`src/rtl/dodge_field_engine.sv`:
```
// dodge_field_engine
// ------------------
// Falling-obstacle playfield engine for the dodge game.
//
// The engine holds a ROWS x COLS occupancy field. While a game runs, the
// field drops by one row on every game tick. The engine also:
//   - tracks the player column on the bottom row,
//   - detects collisions between the player and obstacles,
//   - runs the IDLE / RUN / OVER game state machine,
//   - counts the steps survived as the score.
//
// Optional feature macro: SPAWN_LFSR_EN
//   Defined   : a 16-bit Fibonacci LFSR (taps 16,14,13,11, seed 16'hACE1)
//               generates the spawned top row. spawn_row is ignored.
//   Undefined : spawn_row is loaded into the top row on each step.
//
// Ports:
//   CLK_50      in   1        system clock, all state on rising edge
//   RESET       in   1        synchronous active-high reset
//   start       in   1        pulse: begin / restart a game
//   move_left   in   1        pulse: move player one column left
//   move_right  in   1        pulse: move player one column right
//   spawn_row   in   COLS     pattern loaded into the top row on each step
//   rd_row      in   RA_W     display read row address (0 = top)
//   rd_data     out  COLS     field[rd_row], combinational; 0 when out of range
//   player_x    out  PX_W     player column on the bottom row
//   state       out  2        IDLE=0, RUN=1, OVER=2
//   end_game    out  1        high while in OVER
//   score       out  SCORE_W  steps survived
//   step        out  1        one-cycle pulse on each drop step
module dodge_field_engine #(
  parameter  int COLS     = 10,
  parameter  int ROWS     = 20,
  parameter  int TICK_DIV = 5000000,
  parameter  int SCORE_W  = 16,
  localparam int PX_W     = $clog2(COLS),
  localparam int RA_W     = $clog2(ROWS)
) (
  input  logic               CLK_50,
  input  logic               RESET,
  input  logic               start,
  input  logic               move_left,
  input  logic               move_right,
  input  logic [COLS-1:0]    spawn_row,
  input  logic [RA_W-1:0]    rd_row,
  output logic [COLS-1:0]    rd_data,
  output logic [PX_W-1:0]    player_x,
  output logic [1:0]         state,
  output logic               end_game,
  output logic [SCORE_W-1:0] score,
  output logic               step
);

  localparam int CNT_W = $clog2(TICK_DIV);

  localparam logic [PX_W-1:0]  X_MID    = PX_W'(COLS / 2);
  localparam logic [PX_W-1:0]  X_MAX    = PX_W'(COLS - 1);
  localparam logic [CNT_W-1:0] CNT_LAST = CNT_W'(TICK_DIV - 1);
  localparam logic [RA_W:0]    ROWS_L   = (RA_W + 1)'(ROWS);

  typedef enum logic [1:0] {
    IDLE = 2'd0,
    RUN  = 2'd1,
    OVER = 2'd2
  } state_t;

  state_t cur_state;
  state_t nxt_state;

  logic [COLS-1:0]  field      [ROWS];
  logic [COLS-1:0]  next_field [ROWS];
  logic [PX_W-1:0]  next_x;
  logic [CNT_W-1:0] tick_cnt;
  logic [COLS-1:0]  spawn_src;
  logic             step_c;
  logic             collide;

  // A drop step happens only while running, on the last count of the divider.
  assign step_c = (cur_state == RUN) && (tick_cnt == CNT_LAST);

`ifdef SPAWN_LFSR_EN
  logic [15:0] lfsr;
  logic [15:0] lfsr_next;
  logic [31:0] lfsr_mod;

  // Spawn row is derived from the LFSR value after this step's advance:
  // a single obstacle at column (lfsr[7:0] mod COLS), present only when bit 8 is set.
  always_comb begin
    lfsr_next = {lfsr[14:0], lfsr[15] ^ lfsr[13] ^ lfsr[12] ^ lfsr[10]};
    lfsr_mod  = {24'd0, lfsr_next[7:0]} % 32'(COLS);
    spawn_src = '0;
    spawn_src[lfsr_mod[PX_W-1:0]] = lfsr_next[8];
  end

  // The LFSR is reseeded on reset and whenever a new game begins,
  // and advances once per drop step.
  always_ff @(posedge CLK_50) begin
    if (RESET) begin
      lfsr <= 16'hACE1;
    end else if ((cur_state != RUN) && start) begin
      lfsr <= 16'hACE1;
    end else if (step_c) begin
      lfsr <= lfsr_next;
    end
  end
`else
  assign spawn_src = spawn_row;
`endif

  // Next player column.
  // A lone left or right request moves the player, saturating at the edges.
  // Simultaneous requests cancel.
  always_comb begin
    next_x = player_x;
    if (move_left && !move_right && (player_x != '0)) begin
      next_x = player_x - 1'b1;
    end else if (move_right && !move_left && (player_x != X_MAX)) begin
      next_x = player_x + 1'b1;
    end
  end

  // Next field contents.
  // On a step the whole field shifts down one row, the bottom row falls off,
  // and the spawn pattern enters at the top.
  always_comb begin
    for (int i = 0; i < ROWS; i++) begin
      next_field[i] = field[i];
    end
    if (step_c) begin
      next_field[0] = spawn_src;
      for (int i = 1; i < ROWS; i++) begin
        next_field[i] = field[i-1];
      end
    end
  end

  // The collision test uses the post-update field and player position.
  // This catches both an obstacle landing on the player and the player
  // stepping into an occupied cell.
  assign collide = (cur_state == RUN) && next_field[ROWS-1][next_x];

  // State register.
  always_ff @(posedge CLK_50) begin
    if (RESET) begin
      cur_state <= IDLE;
    end else begin
      cur_state <= nxt_state;
    end
  end

  // Next-state logic.
  // start is only honoured outside RUN.
  always_comb begin
    nxt_state = cur_state;
    unique case (cur_state)
      IDLE:    if (start)   nxt_state = RUN;
      RUN:     if (collide) nxt_state = OVER;
      OVER:    if (start)   nxt_state = RUN;
      default: nxt_state = IDLE;
    endcase
  end

  // State-derived outputs.
  always_comb begin
    end_game = (cur_state == OVER);
    step     = step_c;
  end

  assign state = cur_state;

  // Playfield datapath.
  // Everything is frozen outside RUN, except for the clear that happens
  // when a new game starts.
  always_ff @(posedge CLK_50) begin
    if (RESET) begin
      for (int i = 0; i < ROWS; i++) begin
        field[i] <= '0;
      end
      player_x <= X_MID;
      score    <= '0;
      tick_cnt <= '0;
    end else if (cur_state == RUN) begin
      for (int i = 0; i < ROWS; i++) begin
        field[i] <= next_field[i];
      end
      player_x <= next_x;
      if (tick_cnt == CNT_LAST) begin
        tick_cnt <= '0;
      end else begin
        tick_cnt <= tick_cnt + 1'b1;
      end
      if (step_c && !collide && !(&score)) begin
        score <= score + 1'b1;
      end
    end else if (start) begin
      for (int i = 0; i < ROWS; i++) begin
        field[i] <= '0;
      end
      player_x <= X_MID;
      score    <= '0;
      tick_cnt <= '0;
    end
  end

  // Display read port.
  // Addresses at or beyond ROWS read as empty.
  always_comb begin
    rd_data = '0;
    if ({1'b0, rd_row} < ROWS_L) begin
      rd_data = field[rd_row];
    end
  end

endmodule

```
`config.mk`:
```
export PLATFORM = asap7
export DESIGN_NAME = dodge_field_engine
export DESIGN_NICKNAME = d
export VERILOG_FILES = /design/src/rtl/dodge_field_engine.sv
export SDC_FILE = /design/constraint.sdc
export NUM_CORES = 1
export LEC_CHECK = 0
export BUFFER_PORTS_ARGS = -buffer_cell BUFx4_ASAP7_75t_R
export CORE_MARGIN = 2
export CORE_UTILIZATION = 40
export CORNER = BC
export CTS_BUF_LIST = BUFx4_ASAP7_75t_R BUFx8_ASAP7_75t_R
export DETAILED_ROUTE_END_ITERATION = 16
export PLACE_DENSITY = 0.68
export SKIP_LAST_GASP = 1
export SYNTH_ARGS = -nofsm -noshare
export SYNTH_HDL_FRONTEND = slang
export SYNTH_SLANG_ARGS = --single-unit
export TNS_END_PERCENT = 20
```
`constraint.sdc`:
```
# times in ps, capacitances in fF
create_clock -name CLK_50 -period 792 [get_ports CLK_50]
set_input_delay 158.4 -clock CLK_50 [delete_from_list [all_inputs] [get_ports CLK_50]]
set_output_delay 158.4 -clock CLK_50 [all_outputs]
set_load 5 [all_outputs]
```
======== Word level (Yosys, flattened, before mapping) ========
Memory sizes are Yosys's and may differ from the RTL's.
Index checks and enable logic that the tools add are counted.
storage, ports and cells
  bits in registers ....................... 45
  memory bits (writable) .................. 200
  input port bits ......................... 20
  output and inout bits ................... 34
  word-level logic and storage cells ...... 143
  memories kept ........................... 1
memories
  name   depth  width  read ports  clocked after Yosys merged registers in  wr ports  line  text
  field  20     10     21          0                                        20        70    logic [COLS-1:0] field [ROWS];
operators by class
  add/sub/neg operators ................... 4
  order comparisons ....................... 2
  equal/unequal tests ..................... 7
  multiplexer cells ....................... 66
  bitwise operators ....................... 40
  reduce and logical (&&, ||, !) cells .... 19
operator list
  cell                                                                      number
  10-bit two-way mux                                                        41
  200-bit two-way mux                                                       1
  23-bit two-way mux                                                        3
  16-bit two-way mux                                                        3
  1-bit OR                                                                  40
  23-bit by 1-bit adder with 23-bit output (second input constant)          1
  23-bit equality test (second input constant)                              1
  16-bit by 1-bit adder with 16-bit output (second input constant)          1
  4-bit two-way mux                                                         4
  16-bit AND reduction                                                      1
  1-bit two-way mux                                                         10
  1-bit logical AND                                                         8
  4-bit by 5-bit < comparator with 1-bit output (second input constant)     1
  5-bit < comparator (second input constant)                                1
  4-bit by 1-bit adder with 4-bit output (second input constant)            1
  1-bit binary-select mux with 4-bit select                                 1
  1-bit zero test                                                           4
  2-bit two-way mux                                                         2
  2-bit by 1-bit inequality test with 1-bit output (second input constant)  2
  4-bit inequality test (second input constant)                             1
  2-bit one-hot mux with 2 select lines                                     1
  2-bit AND reduction                                                       2
  4-bit nonzero test                                                        1
  4-bit by 1-bit subtractor with 4-bit output (second input constant)       1
  6 further kinds                                                           6

======== Logic depth before layout (Yosys ltp) ========
Gate-level depths: netlist of the first run.
  depth in word-level cells ............... 13
  depth in mapped cells ................... 13
  gate-level depth less buffers ........... 10

======== Worst setup path before layout of the first run ========
OpenSTA, ideal clock, no wires.
  kind .................................... input to output
  from .................................... input port rd_row[0]
  to ...................................... output port rd_data[0]
  data arrival time ....................... 339.0 ps
  data required time ...................... 633.6 ps
  path slack .............................. 294.6 ps
  cell stages on the path ................. 8
  buffers on the path ..................... 4
  path through ............................ BUFx2 -> BUFx2 -> BUFx2 -> BUFx2 -> NAND2x1 -> OA211x2 -> OA211x2 -> OA21x2
between the ends
  longest elaborated chain between the ends .. 2
  elaborated cells on any way between the ends .. 3
  classes of those cells .................. 1 x order compare; 1 x mux; 1 x memory
ends and longest elaborated chain
  what                                                                  line  text
  start, declared                                                       45    input logic [RA_W-1:0] rd_row,
  memory read 20 x 10 bit / 5-bit < comparator (equally long branches)  --
  10-bit two-way mux *                                                  209   if ({1'b0, rd_row} < ROWS_L) begin
  end, declared                                                         46    output logic [COLS-1:0] rd_data,
Mark *: on every way between the ends. The rest lies on a longest branch, timed or not.

======== Final worst setup path of the first run ========
  from .................................... input port rd_row[0]
  to ...................................... output port rd_data[3]
Same word-level chain as after synthesis.

==> impl_results.md, run 1 <==
- FF-to-FF path depth: 6
- Worst endpoint data arrival time: 459 ps
- Unrepaired setup endpoints after global routing: false
- Hold Path Depth: 1
- Min cycle time layout: 618 ps
- Die Y: 24.6 µm
- Clock tree buffer depth: 3
- Share of layout cells above drive strength 1: 27.8%
- Post-Synthesis Cells: ~1200
- Fin worst setup slack: 174 ps
- Crit Path Class: input port to primary output
- CP required: roughly 630 ps
- Final setup fails: 0
- Core Box Area: between 400 and 500 µm²
- Critical path capture point type: primary output
- R2r endpoint: field[12][3]
- Avg Inst Size Synth: roughly 0.14 µm²
- CTS H-Tree Depth: 1
- Drc violations: 0
- Postcts setup bufs: 0
- Distinct cell type count after synthesis: 33
- TritonRoute pass-1 iters: 4
- Hold Buf Count CTS: 0
- FP Rows: 75
- ANT nets after route: 0
- Sequential area share after synthesis: 41.9%
- Final Net Count: 1248
- Final Cell Area: 182 µm²
- Worst Tran Pin Value: between 300 and 400 ps
- DIE AREA: slightly above 600 µm²
- Setup_tns: 0 ps
- Cell Area, Synth: 171 µm²
- Cts repair resizes: 0
- M3 wire len: 1.55 mm
- Crit path from: rd_row[0]
- Area growth, synth to finish: 6.81%
- Placed cell area: 174 µm²
- Place WS: 180 ps
- Initial DRC count: between 300 and 400
- Biggest area consumer among synthesized cells: DFFHQNx1
- Number of port buffers: 53
- Area contributors post-synth: DFFHQNx1, OAI22x1, OA211x2
- Max-Cap Viols: 0
- Most frequent cells in the layout: DFFHQNx1, OAI22x1, INVx1, OA211x2, NAND2x1
- Final Hold Fails: 0
- Drt via density: 7.94
- Flop2flop setup slack: 359 ps
- Leak pwr: ~0.11 µW
- Routed vias: 11100
- Relative slew slack: -17.8%
- CP Launch Type: input port
- Status: finished with violations
- WL M2: between 1 and 1.5 mm
- Pins Over Slew Limit: 40
- Worst Hold Launch: field[9][5]
- DP Wirelength: 2.10 mm
- Global-route wire length before repair: 5.16 mm
- Peak VDD IR: 2.12 mV
- Reg2Reg Launch Point: state[0]
- Total GRT Usage: 6.21%
- HP Class: register to register
- YS warnings: 13
- Failing checks: slew limit
- Cts bufs inserted: 29
- Final period utilization: approximately four fifths
- Worst-path clk slew: roughly 13 ps
- M4 wire len: 237 µm
- Placed cell count: 1347
- Clock latency on the worst-skew pair: ~77 ps
- Pin count of the biggest net entering global routing: 91
- Mapped Nets: 1257
- Count of non-filler cells in the finished layout: 1400
- Largest driver fanout on the critical path: 90
- Routed length per instance: 2.32 µm
- CTS Sinks: 245
- Clock tree from TritonCTS: built
- Initial Util: 40.9%
- Finished Core Util: 43.7%
- Commonest non-fill, non-tap cell in the layout: DFFHQNx1
- I/O Pins: 54
- Routability congestion estimate: 0.545
- Fmax: 1620 MHz
- Global route overflow: 0
- Power per cell area: 5470 mW/mm²
- Hold endpoint: field[10][5]
- Overall routed net length: 3.24 mm
- CTS root buf: BUFx4
- Die W: around 25 µm
- Seq cells post-synth: 245
- Diodes inserted: 0
- Vias in the first global route: 9996
- Top cell type's share of synthesized area: 41.9%
- Clock Skew: ~6.8 ps
-- layer usage --
metal	vias up	global-route usage, %	part of all wire [%]
M3	424	12.1	48
M4	85	1.87	7.3
M6	0	0	0
M5	0	1.33	3.1
M1	4429	-	-
M7	-	0	0
M2	6179	14.9	42
-- flip-flops by register name, summed over array words and instances, names as in the netlist --
register  cells
player_x      4
score        16
tick_cnt     23
state         2
field       200
-- critical path, stage by stage --
cell	delay, ps
BUFx4	45
INVx1	23
BUFx3	50
AO21x1	25
OA21x2	17
OAI21x1	8
OA211x2	30
OA21x2	18
BUFx4	22
-- power by group --
part           switching [µW]  internal (µW)  leakage (µW)
Sequential               2.79            469        0.0403
Combinational            59.1           40.5        0.0607
Clock                     169            256       0.00690
Total                     231            766         0.108
-- cells in the mapped netlist --
cell type  number
AOI211x1        6
AO221x1         3
OA31x2          6
AOI22x1         1
NAND2x1        84
NOR3x1          1
OR3x2           2
AO221x2         2
AND3x1         28
OR5x1           3
INVx2           3
XOR2x2          7
BUFx6f          1
DFFHQNx1      245
AND2x2         53
OA21x2         41
OAI22x1       189
OR4x1          10
AO21x1         67
OR3x1          55
BUFx2          97
INVx1         114
AO32x1          2
BUFx3           4
OA211x2       103
OAI21x1        32
OR2x2          13
AND4x1         13
AO22x1          2
AOI21x1         5
NOR2x1         40
AND5x1          4
OR4x2           1
-- through the flow --
step           hold slack [ps]  total power (µW)
6_report                  33.1               997
5_1_grt                   33.9              1020
4_1_cts                   32.9              1000
3_5_place_dp              35.4               587
3_3_place_gp              35.2               586
2_1_floorplan             34.6               573
-- worst max-delay path by stage --
stage | slack (ps) | cells after the start | to
final | 174 | 9 | rd_data[3]
after global routing | 170 | 9 | rd_data[6]
after CTS | 180 | 9 | rd_data[6]
after detailed placement | 180 | 9 | rd_data[6]
after global placement | 182 | 9 | rd_data[6]
after floorplan | 295 | 8 | rd_data[0]
-- logic make-up after synthesis --
family	share of synthesized area, %
AOI/OAI and AO/OA	33.8
DFF	41.9
xor gates and xnor gates	0.658
buffers and inverters	7.46
and+or+nand+nor	16.1
-- area by class of cell --
type,instances,area [µm²]
fill,1942,235
multi-input combinational,773,86.4
sequential,245,71.4
clock buffer,50,7.95
timing repair buffer,62,6.55
inverter,117,5.16
tap,150,4.37
clock inverter,3,0.204
Power figures use the tool's default switching activity.
==> inputs of run 2 (changes only) <==
--- a/config.mk
+++ b/config.mk
@@ -11,7 +11,7 @@
 export CORNER = BC
 export CTS_BUF_LIST = BUFx4_ASAP7_75t_R BUFx8_ASAP7_75t_R
 export DETAILED_ROUTE_END_ITERATION = 16
-export PLACE_DENSITY = 0.68
+export PLACE_DENSITY = 0.7
 export SKIP_LAST_GASP = 1
 export SYNTH_ARGS = -nofsm -noshare
 export SYNTH_HDL_FRONTEND = slang
==> constraint.sdc (replaced) <==
# times in ps, capacitances in fF
create_clock -name CLK_50 -period 530 [get_ports CLK_50]
set_input_delay 106 -clock CLK_50 [delete_from_list [all_inputs] [get_ports CLK_50]]
set_output_delay 106 -clock CLK_50 [all_outputs]
set_load 5 [all_outputs]
==> impl_results.md, run 2 (synthesized netlist as in run 1, its figures left out) <==
- Final setup fails: 0 (unchanged)
- Unrepaired setup endpoints after global routing: false
- ANT nets after route: 0 (unchanged)
- Worst-path clk slew: 11 ps (about the same)
- Worst endpoint data arrival time: 363 ps (-96 ps)
- Largest register FFs: 200 (unchanged)
- CP required: 424 ps (-210 ps)
- Gate power share: 10.3% (+0.3 points)
- Clock latency on the worst-skew pair: 78 ps (about the same)
- Largest driver fanout on the critical path: 38 (-58%)
- Diodes inserted: 0 (unchanged)
- DIE AREA: 607 µm² (unchanged)
- Cts bufs inserted: 29 (unchanged)
- Clock tree from TritonCTS: built
- CP Cell Sequence: BUFx4 -> INVx1 -> BUFx6f -> OA211x2 -> OR3x1 -> AND3x1 -> OR3x1 -> OA21x2 -> BUFx4
- Final Hold Fails: 0 (unchanged)
- Place WS: 64.4 ps (-116 ps)
- Crit Path Class: input port to primary output
- Min cycle time layout: 469 ps
- Cts repair resizes: 0 (unchanged)
- CTS H-Tree Depth: 1 (unchanged)
- Pin count of the biggest net entering global routing: 118 (+30%)
- Area growth, synth to finish: 7.14%
- Internal Pwr Total: 1110 µW (+45%)
- Postcts setup bufs: 0 (unchanged)
- Total net switching power: 348 µW (+51%)
- TritonRoute pass-1 iters: 4 (unchanged)
- FP Rows: 75 (unchanged)
- Worst path max stage delay: 55 ps (+5 ps)
- DP Wirelength: 2.12 mm (+1.1%)
- Critical path depth in cells: 9 (unchanged)
- Clock Skew: 7.45 ps (+0.656 ps)
- Finished Core Util: 43.8% (+0.14 points)
- Reg2Reg Launch Point: state[0]
- CP delay by family, top: buffers and inverters
- Flop2flop setup slack: 145 ps (-214 ps)
- I/O Pins: 54 (unchanged)
- HP Class: register to register
- Switching Share: 23.8% (+0.68 points)
- Fmax: 2130 MHz
- Fin worst setup slack: 61.1 ps (-113 ps)
- Total GRT Usage: 6.25% (+0.039 points)
- Crit-path slowest cell: INVx1
- Setup_tns: 0 ps (unchanged)
- Clock tree buffer depth: 3 (unchanged)
- Final Net Count: 1256 (+0.64%)
- Largest registers: field: 200 flops, tick_cnt: 23 flops, score: 16 flops
- Commonest non-fill, non-tap cell in the layout: DFFHQNx1
- Relative slew slack: 5.00% (+23 points)
- Share of total power in the clock network: 41.3% (-1.3 points)
- Top reg by flops: field
- Final period utilization: 88.5%
- Peak VDD IR: 3.33 mV (+57%)
- Global route overflow: 0 (unchanged)
- Global-route wire length before repair: 5.17 mm (+0.14%)
- Die Y: 24.6 µm (unchanged)
- Power consumption: 1460 µW (+46%)
- Overall routed net length: 3.27 mm (+0.93%)
- CP Launch Type: input port
- Max-Cap Viols: 0 (unchanged)
- CTS root buf: BUFx4
- Share of layout cells above drive strength 1: 28.2% (+0.40 points)
- Routability congestion estimate: 0.547 (+0.46%)
- R2r endpoint: score[2]
- FF-to-FF path depth: 10 (+4)
- Routed vias: 11300 (+1.9%)
- Initial DRC count: 275 (-31%)
- Worst setup endpoint: rd_data[7]
- Leak pwr: 0.109 µW (+0.97%)
- Worst Tran Pin Value: 304 ps (-72.9 ps)
- Initial Util: 40.9% (unchanged)
- Routed length per instance: 2.33 µm (+0.42%)
- Buf/Inv on CP: 4 (unchanged)
- Status: complete, no violations
- Core Box Area: 417 µm² (unchanged)
- Pins Over Slew Limit: 0 (-100%)
- Die W: 24.6 µm (unchanged)
- Vias in the first global route: 9874 (-1.2%)
- Crit path from: rd_row[1]
- Number of port buffers: 53 (unchanged)
- Reg power frac: 48.4% (+1.0 points)
- Drt via density: 8.05 (+1.4%)
- Critical path capture point type: primary output
- Power per cell area: 7980 mW/mm² (+46%)
- CTS Sinks: 245 (unchanged)
- Drc violations: 0 (unchanged)
- Most frequent cells in the layout: DFFHQNx1, OAI22x1, INVx1, OA211x2, NAND2x1
- Hold Buf Count CTS: 0 (unchanged)
[run 2: changes by cell type in the layout (fill, tap and decap cells not counted)]
cell	before	now
BUFx24	0	1
BUFx3	3	9
BUFx4	64	67
BUFx6f	6	7
BUFx8	39	33
INVx2	4	6
INVx3	2	0
INVx6	0	2
[run 2: final cells by class]
class	instances	area [µm²]
Clock buffer	47	7.20
Clock inverter	5	0.408
Fill cell	1955	234
Inverter	117	5.16
Multi-Input combinational cell	773	86.4
Sequential cell	245	71.4
Tap cell	150	4.37
Timing Repair Buffer	70	7.65
[run 2: per-layer routing]
metal,routed length (µm),vias to the layer above,GRT usage (%)
M4,273,72,1.70
M7,0,-,0
M3,1530,504,11.7
M6,0,0,0
M5,74,0,1.23
M1,-,4444,-
M2,1400,6305,15.8
[run 2: worst min path at each step]
stage | startpoint | to | slack, ps | cells past startpoint
after floorplan | field[19][1] | field[19][1] | 35 | 1
final | field[19][3] | field[19][3] | 36 | 1
after global routing | field[19][7] | field[19][7] | 36 | 1
after global placement | field[19][3] | field[19][3] | 35 | 1
after CTS | field[19][3] | field[19][3] | 36 | 1
after detailed placement | field[19][3] | field[19][3] | 36 | 1
[run 2: through the flow]
step,hold slack (ps),instances,area (µm²)
2_1_floorplan,34.6,1237,171
3_3_place_gp,35.2,1355,175
3_5_place_dp,35.5,1355,175
4_1_cts,35.8,1407,183
5_1_grt,36.2,1407,183
6_report,35.6,1407,183
[run 2: power groups by stage]
stage               clock [µW]  sequential [µW]  combinational, µW
global placement             0              728                149
detailed placement           0              728                149
global route               633              705                157
CTS                        609              706                149
floorplan                    0              726                130
finish                     603              706                150
==> inputs of run 3 (changes only) <==
--- a/config.mk
+++ b/config.mk
@@ -7,11 +7,11 @@
 export LEC_CHECK = 0
 export BUFFER_PORTS_ARGS = -buffer_cell BUFx4_ASAP7_75t_R
 export CORE_MARGIN = 2
-export CORE_UTILIZATION = 40
+export CORE_UTILIZATION = 57
 export CORNER = BC
 export CTS_BUF_LIST = BUFx4_ASAP7_75t_R BUFx8_ASAP7_75t_R
 export DETAILED_ROUTE_END_ITERATION = 16
-export PLACE_DENSITY = 0.7
+export PLACE_DENSITY = 0.9
 export SKIP_LAST_GASP = 1
 export SYNTH_ARGS = -nofsm -noshare
 export SYNTH_HDL_FRONTEND = slang
==> impl_results.md, run 3 (synthesized netlist as in run 1, its figures left out) <==
- Status: complete, no violations
- FP Rows: 63 (-16%)
- Routed length per instance: 2.30 µm (-1.1%)
- I/O Pins: 54 (unchanged)
- Commonest non-fill, non-tap cell in the layout: DFFHQNx1
- Largest registers: field: 200 flops, tick_cnt: 23 flops, score: 16 flops
- Overall routed net length: 3.17 mm (-3.3%)
- Die W: 21.3 µm (-14%)
- Share of layout cells above drive strength 1: 27.8% (-0.40 points)
- Global route overflow: 0 (unchanged)
- Fill count: 1362 (-30%)
- Vias in the first global route: 10400 (+5.2%)
- Crit Path Class: input port to primary output
- Count of non-filler cells in the finished layout: 1376 (-2.2%)
- Largest register FFs: 200 (unchanged)
- HP Class: register to register
- Clock latency on the worst-skew pair: 74 ps (-4 ps)
- Worst-path clk slew: 13 ps (about the same)
- Critical path capture point type: primary output
- Area growth, synth to finish: 6.22%
- Power consumption: 1420 µW (-2.6%)
- Min cycle time layout: 456 ps (-12.5 ps)
- Fin worst setup slack: 73.6 ps (+12.5 ps)
- Most frequent cells in the layout: DFFHQNx1, OAI22x1, INVx1, OA211x2, NAND2x1
- Cts repair resizes: 0 (unchanged)
- Relative slew slack: 44.3% (+39 points)
- Peak VDD IR: 3.22 mV (-3.2%)
- DIE AREA: 453 µm² (-25%)
- CTS H-Tree Depth: 1 (unchanged)
- Routed vias: 11400 (+0.63%)
- Worst endpoint data arrival time: 350 ps (-12 ps)
- Core Box Area: 293 µm² (-30%)
- Finished Core Util: 61.8% (+18 points)
- Number of port buffers: 53 (unchanged)
- Initial Util: 58.2% (+17 points)
- Clock Skew: 5.90 ps (-1.55 ps)
- CP Launch Type: input port
- Pin count of the biggest net entering global routing: 93 (-21%)
- Leak pwr: 0.108 µW (-0.74%)
- Cts bufs inserted: 27 (-6.9%)
- Final period utilization: 86.1% (-2.4 points)
- Unrepaired setup endpoints after global routing: false
- Clock tree buffer depth: 3 (unchanged)
- CTS root buf: BUFx4
- Setup_tns: 0 ps (unchanged)
- CTS Sinks: 245 (unchanged)
- Diodes inserted: 0 (unchanged)
- Max-Cap Viols: 0 (unchanged)
- Fmax: 2190 MHz (+2.7%)
- Largest driver fanout on the critical path: 35 (-7.9%)
- TritonRoute pass-1 iters: 4 (unchanged)
- Hold Buf Count CTS: 0 (unchanged)
- Postcts setup bufs: 0 (unchanged)
- Worst Tran Pin Value: 178 ps (-126 ps)
- Total GRT Usage: 8.11% (+1.9 points)
- Pins Over Slew Limit: 0 (unchanged)
- CP required: 424 ps (about the same)
- Sequential standard cell area: 71.4 µm² (unchanged)
- Power per cell area: 7840 mW/mm² (-1.7%)
- Placed cell count: 1328 (-2.0%)
- Final Hold Fails: 0 (unchanged)
- Die Y: 21.3 µm (-14%)
- Place WS: 77.7 ps (+13.3 ps)
- Clock tree from TritonCTS: built
- Top reg by flops: field
- Drt via density: 8.28 (+2.9%)
- Final setup fails: 0 (unchanged)
- Initial DRC count: 399 (+45%)
- Routability congestion estimate: 0.572 (+4.5%)
- Final Net Count: 1251 (-0.40%)
- Multi-input gate area: 86.4 µm² (unchanged)
- ANT nets after route: 0 (unchanged)
- Drc violations: 0 (unchanged)
- Global-route wire length before repair: 5.09 mm (-1.5%)
- DP Wirelength: 2.10 mm (-1.0%)
## run 3: cell count changes in the layout (fill, tap and decap cells not counted)
cell and delta:
BUFx4 +1, BUFx8 -3, INVx2 -3, BUFx3 -3
INVx6 -2, INVx3 +3
## run 3: critical path, cell delays in order
cell,delay (ps)
BUFx4,31
INVx1,50
BUFx6f,33
NAND2x1,8
OA211x2,26
OA211x2,23
OR3x1,21
OA21x2,13
BUFx4,22
## run 3: final cells by class
cell class                 count  share of cell area (%)
multi-input combinational    773                    47.7
sequential                   245                    39.4
timing repair buffer          67                    4.08
clock buffer                  45                    3.74
inverter                     117                    2.85
tap                          126                    2.03
clock inverter                 3                   0.121
## run 3: worst paths after layout
path | start | to | slack [ps] | cells after the start
worst max-delay path | rd_row[0] | rd_data[8] | 74 | 9
worst min-delay path | field[10][7] | field[11][7] | 35 | 1
worst max register to register | state[0] | score[11] | 142 | 10
worst min register to register | field[10][7] | field[11][7] | 35 | 1
## run 3: routing by layer
metal	share of wire [%]	up-vias	wire length (µm)	GRT usage [%]
M3	50	601	1580	16.5
M6	0	2	0	0.0134
M5	2.6	2	82	1.54
M1	-	4432	-	-
M2	37	6274	1170	19.5
M4	10	85	328	1.74
M7	0.032	-	1	0.0494
## run 3: report_power, final
| part | total, µW | switching (µW) | internal (µW) |
|---|---|---|---|
| Sequential | 705 | 4.22 | 701 |
| Combinational | 148 | 88.2 | 59.8 |
| Clock | 567 | 243 | 324 |
| Total | 1420 | 335 | 1090 |
## run 3: per-stage QoR
stage               hold WS [ps]  instance area, µm²
floorplan                   34.6                 171
CTS                         34.7                 181
global placement            35.1                 174
detailed placement          35.6                 174
finish                      34.8                 181
global route                35.8                 181
